### config.mk
export PLATFORM = asap7
export DESIGN_NAME = rs_encoder
export DESIGN_NICKNAME = d
export VERILOG_FILES = /design/src/rtl/rs_encoder.sv
export SDC_FILE = /design/constraint.sdc
export NUM_CORES = 1
export LEC_CHECK = 0
export BUFFER_PORTS_ARGS = -buffer_cell BUFx2_ASAP7_75t_R
export CELL_PAD_IN_SITES_DETAIL_PLACEMENT = 1
export CELL_PAD_IN_SITES_GLOBAL_PLACEMENT = 1
export CORE_ASPECT_RATIO = 0.8
export CORE_MARGIN = 1
export CORE_UTILIZATION = 35
export CORNER = TC
export CTS_CLUSTER_SIZE = 24
export DETAILED_ROUTE_END_ITERATION = 16
export PLACE_DENSITY = 0.68
export SETUP_SLACK_MARGIN = 20.0
export SLEW_MARGIN = 20
export SYNTH_ARGS = -nofsm -noshare
export SYNTH_HDL_FRONTEND = slang
export SYNTH_SLANG_ARGS = --single-unit
### constraint.sdc
# times in ps, capacitances in fF
create_clock -name Clk -period 555 [get_ports Clk]
set_clock_uncertainty 5 [all_clocks]
set_input_delay 111 -clock Clk [delete_from_list [all_inputs] [get_ports Clk]]
set_output_delay 111 -clock Clk [all_outputs]
set_load 1 [all_outputs]
### src/rtl/rs_encoder.sv
// rs_encoder -- systematic RS(204,188, t=8) encoder over GF(2^8), p(x)=11Dh, alpha=02h.
// Generator g(x) = prod (x + alpha^i), i=0..15; RS(255,239) shortened by 51 bytes.
// Each 188-byte packet passes through unchanged with one cycle of latency.
// Sixteen parity bytes follow it, highest degree first.
//
// Handshake: a byte moves when In_Valid & In_Ready on a rising Clk edge.
// In_Ready is high only in the DATA state. The output side has no backpressure:
// Out_Valid marks a codeword byte that the consumer must take in that cycle.
//
// Optional build macro RS_ENC_ERR_INJECT_EN adds Inject_Mask[7:0].
// That mask is XORed onto every valid output byte, both data and parity.
// The LFSR always sees the clean byte.
// Dbg_State exposes the FSM state (0 = DATA, 1 = PARITY).
module rs_encoder (
    input  logic       Clk,
    input  logic       Reset,
    input  logic       In_Valid,
    input  logic       In_Sop,
    input  logic [7:0] In_Data,
`ifdef RS_ENC_ERR_INJECT_EN
    input  logic [7:0] Inject_Mask,
`endif
    output logic       In_Ready,
    output logic       Out_Valid,
    output logic       Out_Sop,
    output logic       Out_Eop,
    output logic [7:0] Out_Data,
    output logic       Sync_Err,
    output logic       Dbg_State
);

    typedef enum logic {
        ST_DATA   = 1'b0,
        ST_PARITY = 1'b1
    } state_t;

    // GF(2^8) multiply reduced by x^8+x^4+x^3+x^2+1; with one constant operand it folds to XORs
    function automatic logic [7:0] gf_mul(input logic [7:0] a, input logic [7:0] b);
        logic [7:0] p;
        logic [7:0] x;
        p = 8'h00;
        x = a;
        for (int i = 0; i < 8; i++) begin
            if (b[i]) p = p ^ x;
            x = {x[6:0], 1'b0} ^ (x[7] ? 8'h1D : 8'h00);
        end
        return p;
    endfunction

    // Expands prod (x + alpha^i) at elaboration; returns g_0..g_15 (g_16 = 1 is implicit)
    function automatic logic [15:0][7:0] gen_poly();
        logic [7:0]       gd [0:16];
        logic [7:0]       root;
        logic [15:0][7:0] res;
        for (int j = 0; j <= 16; j++) gd[j] = 8'h00;
        gd[0] = 8'h01;
        root  = 8'h01;
        for (int i = 0; i < 16; i++) begin
            for (int j = 16; j >= 1; j--) gd[j] = gd[j-1] ^ gf_mul(gd[j], root);
            gd[0] = gf_mul(gd[0], root);
            root  = gf_mul(root, 8'h02);
        end
        for (int j = 0; j < 16; j++) res[j] = gd[j];
        return res;
    endfunction

    localparam logic [15:0][7:0] G_COEF   = gen_poly();
    localparam logic [7:0]       LAST_IDX = 8'd187;

    state_t     r_state;
    state_t     w_next_state;
    logic [7:0] r_cnt;
    logic [3:0] r_pcnt;
    logic [7:0] r_lfsr [16];

    logic       r_out_valid;
    logic       r_out_sop;
    logic       r_out_eop;
    logic [7:0] r_out_data;
    logic       r_sync_err;

    logic       w_accept;
    logic       w_restart;
    logic       w_stray;
    logic       w_normal;
    logic [7:0] w_mask;
    logic [7:0] w_fb;
    logic [7:0] w_lfsr_d [16];
    logic [7:0] w_cnt_d;
    logic [3:0] w_pcnt_d;
    logic       w_out_valid_d;
    logic       w_out_sop_d;
    logic       w_out_eop_d;
    logic [7:0] w_out_byte_d;
    logic       w_sync_err_d;

    assign In_Ready  = (r_state == ST_DATA);
    assign Dbg_State = r_state;
    assign Out_Valid = r_out_valid;
    assign Out_Sop   = r_out_sop;
    assign Out_Eop   = r_out_eop;
    assign Out_Data  = r_out_data;
    assign Sync_Err  = r_sync_err;

`ifdef RS_ENC_ERR_INJECT_EN
    assign w_mask = Inject_Mask;
`else
    assign w_mask = 8'h00;
`endif

    // Classify an accepted byte: packet start, out-of-sync stray, or in-packet continuation
    assign w_accept  = In_Valid & In_Ready;
    assign w_restart = w_accept & In_Sop;
    assign w_stray   = w_accept & ~In_Sop & (r_cnt == 8'd0);
    assign w_normal  = w_accept & ~In_Sop & (r_cnt != 8'd0);

    // FSM state register
    always_ff @(posedge Clk or posedge Reset) begin
        if (Reset) r_state <= ST_DATA;
        else       r_state <= w_next_state;
    end

    // Next state: leave DATA on byte 187; return after the 16th parity byte
    always_comb begin
        w_next_state = r_state;
        case (r_state)
            ST_DATA:   if (w_normal && (r_cnt == LAST_IDX)) w_next_state = ST_PARITY;
            ST_PARITY: if (r_pcnt == 4'd15)                 w_next_state = ST_DATA;
            default:   w_next_state = ST_DATA;
        endcase
    end

    // Output and datapath: LFSR update, counters and the next registered output byte
    always_comb begin
        w_fb          = 8'h00;
        w_cnt_d       = r_cnt;
        w_pcnt_d      = r_pcnt;
        w_out_valid_d = 1'b0;
        w_out_sop_d   = 1'b0;
        w_out_eop_d   = 1'b0;
        w_out_byte_d  = 8'h00;
        w_sync_err_d  = 1'b0;
        for (int i = 0; i < 16; i++) w_lfsr_d[i] = r_lfsr[i];
        case (r_state)
            ST_DATA: begin
                if (w_restart) begin
                    // New packet: feedback as if the register were all zero
                    w_fb = In_Data;
                    for (int i = 0; i < 16; i++) w_lfsr_d[i] = gf_mul(G_COEF[i], w_fb);
                    w_cnt_d       = 8'd1;
                    w_out_valid_d = 1'b1;
                    w_out_sop_d   = 1'b1;
                    w_out_byte_d  = In_Data;
                    w_sync_err_d  = (r_cnt != 8'd0);
                end else if (w_stray) begin
                    w_sync_err_d = 1'b1;
                end else if (w_normal) begin
                    w_fb        = In_Data ^ r_lfsr[15];
                    w_lfsr_d[0] = gf_mul(G_COEF[0], w_fb);
                    for (int i = 1; i < 16; i++) w_lfsr_d[i] = r_lfsr[i-1] ^ gf_mul(G_COEF[i], w_fb);
                    w_out_valid_d = 1'b1;
                    w_out_byte_d  = In_Data;
                    if (r_cnt == LAST_IDX) w_pcnt_d = 4'd0;
                    else                   w_cnt_d  = r_cnt + 8'd1;
                end
            end
            ST_PARITY: begin
                w_out_valid_d = 1'b1;
                w_out_byte_d  = r_lfsr[15];
                w_lfsr_d[0]   = 8'h00;
                for (int i = 1; i < 16; i++) w_lfsr_d[i] = r_lfsr[i-1];
                w_pcnt_d = r_pcnt + 4'd1;
                if (r_pcnt == 4'd15) begin
                    w_out_eop_d = 1'b1;
                    w_cnt_d     = 8'd0;
                end
            end
            default: ;
        endcase
    end

    // Datapath and output registers; reset drops any codeword in flight
    always_ff @(posedge Clk or posedge Reset) begin
        if (Reset) begin
            r_cnt       <= 8'd0;
            r_pcnt      <= 4'd0;
            for (int i = 0; i < 16; i++) r_lfsr[i] <= 8'h00;
            r_out_valid <= 1'b0;
            r_out_sop   <= 1'b0;
            r_out_eop   <= 1'b0;
            r_out_data  <= 8'h00;
            r_sync_err  <= 1'b0;
        end else begin
            r_cnt       <= w_cnt_d;
            r_pcnt      <= w_pcnt_d;
            for (int i = 0; i < 16; i++) r_lfsr[i] <= w_lfsr_d[i];
            r_out_valid <= w_out_valid_d;
            r_out_sop   <= w_out_sop_d;
            r_out_eop   <= w_out_eop_d;
            r_out_data  <= w_out_valid_d ? (w_out_byte_d ^ w_mask) : 8'h00;
            r_sync_err  <= w_sync_err_d;
        end
    end

endmodule

==> summary.txt <==
Floorplan
  • Die width: 27.8 µm
  • Initial Utilization: 35.3%
  • DIE AREA: 629 µm²
  • Top Ports: 26
  • Core region area: 529 µm²
  • Die height: 22.6 µm
  • Row cnt: 76

Critical path
  • CP Capture Type: register
  • Slowest CP cell: DFFASRHQNx1
  • CP cell instances: AND4x1 > AO31x2 > AND2x2 > BUFx6f > AO221x1 > OA21x2
  • Crit path required time: 611 ps
  • Crit-path max FO: 90
  • Crit-path leading delay family: compound AO/OA/AOI/OAI gates
  • Critical path startpoint category: register
  • Critical path class: reg2reg
  • Delay of the slowest critical-path stage: 87 ps
  • CP arrival: 501 ps
  • Count of buffer and inverter cells on the critical path: 1

Clock network
  • Number of sinks on the clock net: 153
  • TritonCTS Buffers: 17
  • # hold bufs at CTS: 0
  • Clock tree from TritonCTS: built
  • Clk Latency, worst-skew pair: 83 ps
  • Clk slew on worst S/H paths: 16 ps
  • Setup bufs post-CTS: 0
  • # H-tree levels: 4
  • Clock Tree Root: BUFx8
  • CTS Buffer Depth: 2
  • CTS resizes: 0

Detailed routing
  • Initial DRC count: 279
  • DRC Markers: 0
  • Antenna viol nets, final: 0
  • DR pass1 iterations: 4
  • Via count: 13.2k
  • Routed wire length: 5290 µm
  • Average wire per standard cell: 3.33 µm
  • Vias per cell: 8.33

Synth
  • #FFs+latches synth: 153
  • Mapped Area: 186 µm²
  • Synth cell types: 38
  • Syn. warnings: 1
  • Cells after synthesis: 1258
  • Sequential area share after synthesis: 31.1%
  • Mean Syn Cell Area: 0.148 µm²

GRT
  • GRT Overall Usage: 10.1%
  • GRT M3 Usage: 18.5%
  • Largest net degree at the start of global routing: 102
  • Vias in the first global route: 11.2k
  • Busiest grt layer: M2
  • Aggregate global routing overflow: 0
  • First-pass GRT wire length: 7550 µm
  • M4 usage: 3.02%
  • M2 usage: 26.6%

Timing
  • Setup violators final: 0
  • Fin Setup TNS: 0 ps
  • RSZ-0062 raised after global routing: false
  • Fmax: 2240 MHz
  • Endpoints failing hold: 0
  • Worst slew margin: 9.79%
  • Worst slew pin tran: 289 ps
  • Max Slew Vio Count: 0
  • Fin crit period: 446 ps
  • Period utilisation layout: 80.3%

Place
  • # port buffers: 25
  • Placer Congestion: 0.607
  • Post-DP HPWL: 3710 µm

Final layout
  • Fill cell count: 2932
  • Share of layout cells above drive strength 1: 42.2%
  • Area grow syn2layout: 8.93%
  • Final-stage net count: 1395
  • Most frequent cells in the layout: 256 x XNOR2x2, 153 x DFFASRHQNx1, 153 x TIEHIx1, 131 x AO21x1, 79 x INVx1
  • Layout Utilization: 38.4%
  • Multi-input gate area: 117 µm²
  • Antenna diodes: 0
  • Sequential cell area: 58.0 µm²
  • Commonest non-fill, non-tap cell in the layout: XNOR2x2

Pwr
  • Pwr dens: 20500 nW/µm²
  • VDD IR-drop max: 6.22 mV
  • Leak pwr: 136 nW
  • Power consumption: 4.16 mW

Run
  • Max-cap violation count: 0

Status
  • Status: finished, final reports clean

Hold path
  • Hold Path Class: in2async
## synthesized netlist by cell type (all sizes together)
cell / count / area share (%)
AND2: 33 / 1.5
OAI21: 50 / 3.1
OR4: 6 / 0.33
AOI221: 3 / 0.33
OR3: 6 / 0.28
XNOR2: 264 / 23
OA22: 9 / 0.70
AOI21: 27 / 1.7
INV: 83 / 1.9
XOR2: 74 / 6.4
AO21: 131 / 6.1
AND5: 4 / 0.25
AOI22: 12 / 0.94
NOR2: 16 / 0.75
OR2: 6 / 0.28
OA211: 53 / 3.3
AND4: 5 / 0.27
OA21: 65 / 3.6
DFFASRHQN: 153 / 31
OR5: 2 / 0.13
AO31: 1 / 0.13
NAND3: 2 / 0.17
NAND2: 59 / 2.8
AO32: 4 / 0.25
AND3: 14 / 0.66
BUF: 98 / 4.0
AO222: 1 / 0.094
AO221: 20 / 1.6
AO22: 8 / 0.56
TIEHI: 1 / 0.023
NOR3: 2 / 0.17
AOI211: 2 / 0.19
OAI22: 38 / 3.0
OA222: 6 / 0.56
## metrics by stage
step / worst slack, ps / hold slack, ps / cells / instance area, µm²
finish: 109 / 43.3 / 1586 / 203
global route: 114 / 52.5 / 1586 / 203
floorplan: 23.8 / 50.2 / 1410 / 193
global placement: 68.8 / 54.7 / 1555 / 196
detailed placement: 66.8 / 55.7 / 1555 / 196
CTS: 126 / 53.7 / 1586 / 203
## cell families after synthesis
| family | count (synthesis) | synth area share, % |
|---|---|---|
| XOR/XNOR | 338 | 29.2 |
| buffers and inverters | 181 | 5.95 |
| flip-flops | 153 | 31.1 |
| AND/OR/NAND/NOR | 155 | 7.61 |
| AO/OA/AOI/OAI | 430 | 26.1 |
| other | 1 | 0.0235 |
## report_power, final
part | total, mW | switching [mW] | internal, mW
Clock | 0.387 | 0.164 | 0.223
Sequential | 0.752 | 0.208 | 0.544
Combinational | 3.02 | 1.22 | 1.79
## worst reg2reg max path, delay by kind of cell, from the launching register on
| family | cells | stage delay, ps |
|---|---|---|
| AOI/OAI and AO/OA | 3 | 197 |
| and+or+nand+nor | 2 | 84 |
| buffers and inverters | 1 | 50 |
| DFF | 1 | 87 |
## layout make-up
class,instances,share of cell area (%)
well taps,191,2.74
tie cells,153,3.30
inverters,83,1.86
flip-flops and latches,153,28.6
multi-input cells,923,57.8
clock inverters,12,0.668
repair buffers,52,2.38
clock buffers,19,2.74
## state kept, by name, indices dropped and copies added, names as in the netlist
name	count
r_cnt	8
Out_Valid	1
Sync_Err	1
Dbg_State	1
Out_Eop	1
r_lfsr	128
Out_Data	8
r_pcnt	4
Out_Sop	1
## per-layer routing
| layer | wire [µm] | share of wire (%) |
|---|---|---|
| M2 | 2260 | 43 |
| M3 | 2430 | 46 |
| M4 | 531 | 10 |
| M5 | 61 | 1.2 |
| M6 | 0 | 0 |
| M7 | 0 | 0 |
## worst paths after layout
| check | cells after the start | from | slack [ps] | endpoint |
|---|---|---|---|---|
| worst max-delay path | 6 | r_cnt[0] | 109 | r_lfsr[77] |
| max in group asynchronous | 3 | Reset | 306 | r_lfsr[92] |
| worst min register to register | 1 | r_lfsr[64] | 52 | r_lfsr[56] |
| worst max register to register | 6 | r_cnt[0] | 109 | r_lfsr[77] |
| min in group Clk | 1 | r_lfsr[64] | 52 | r_lfsr[56] |
| worst min-delay path | 2 | Reset | 43 | r_lfsr[31] |
(Power assumes the default switching activity.)
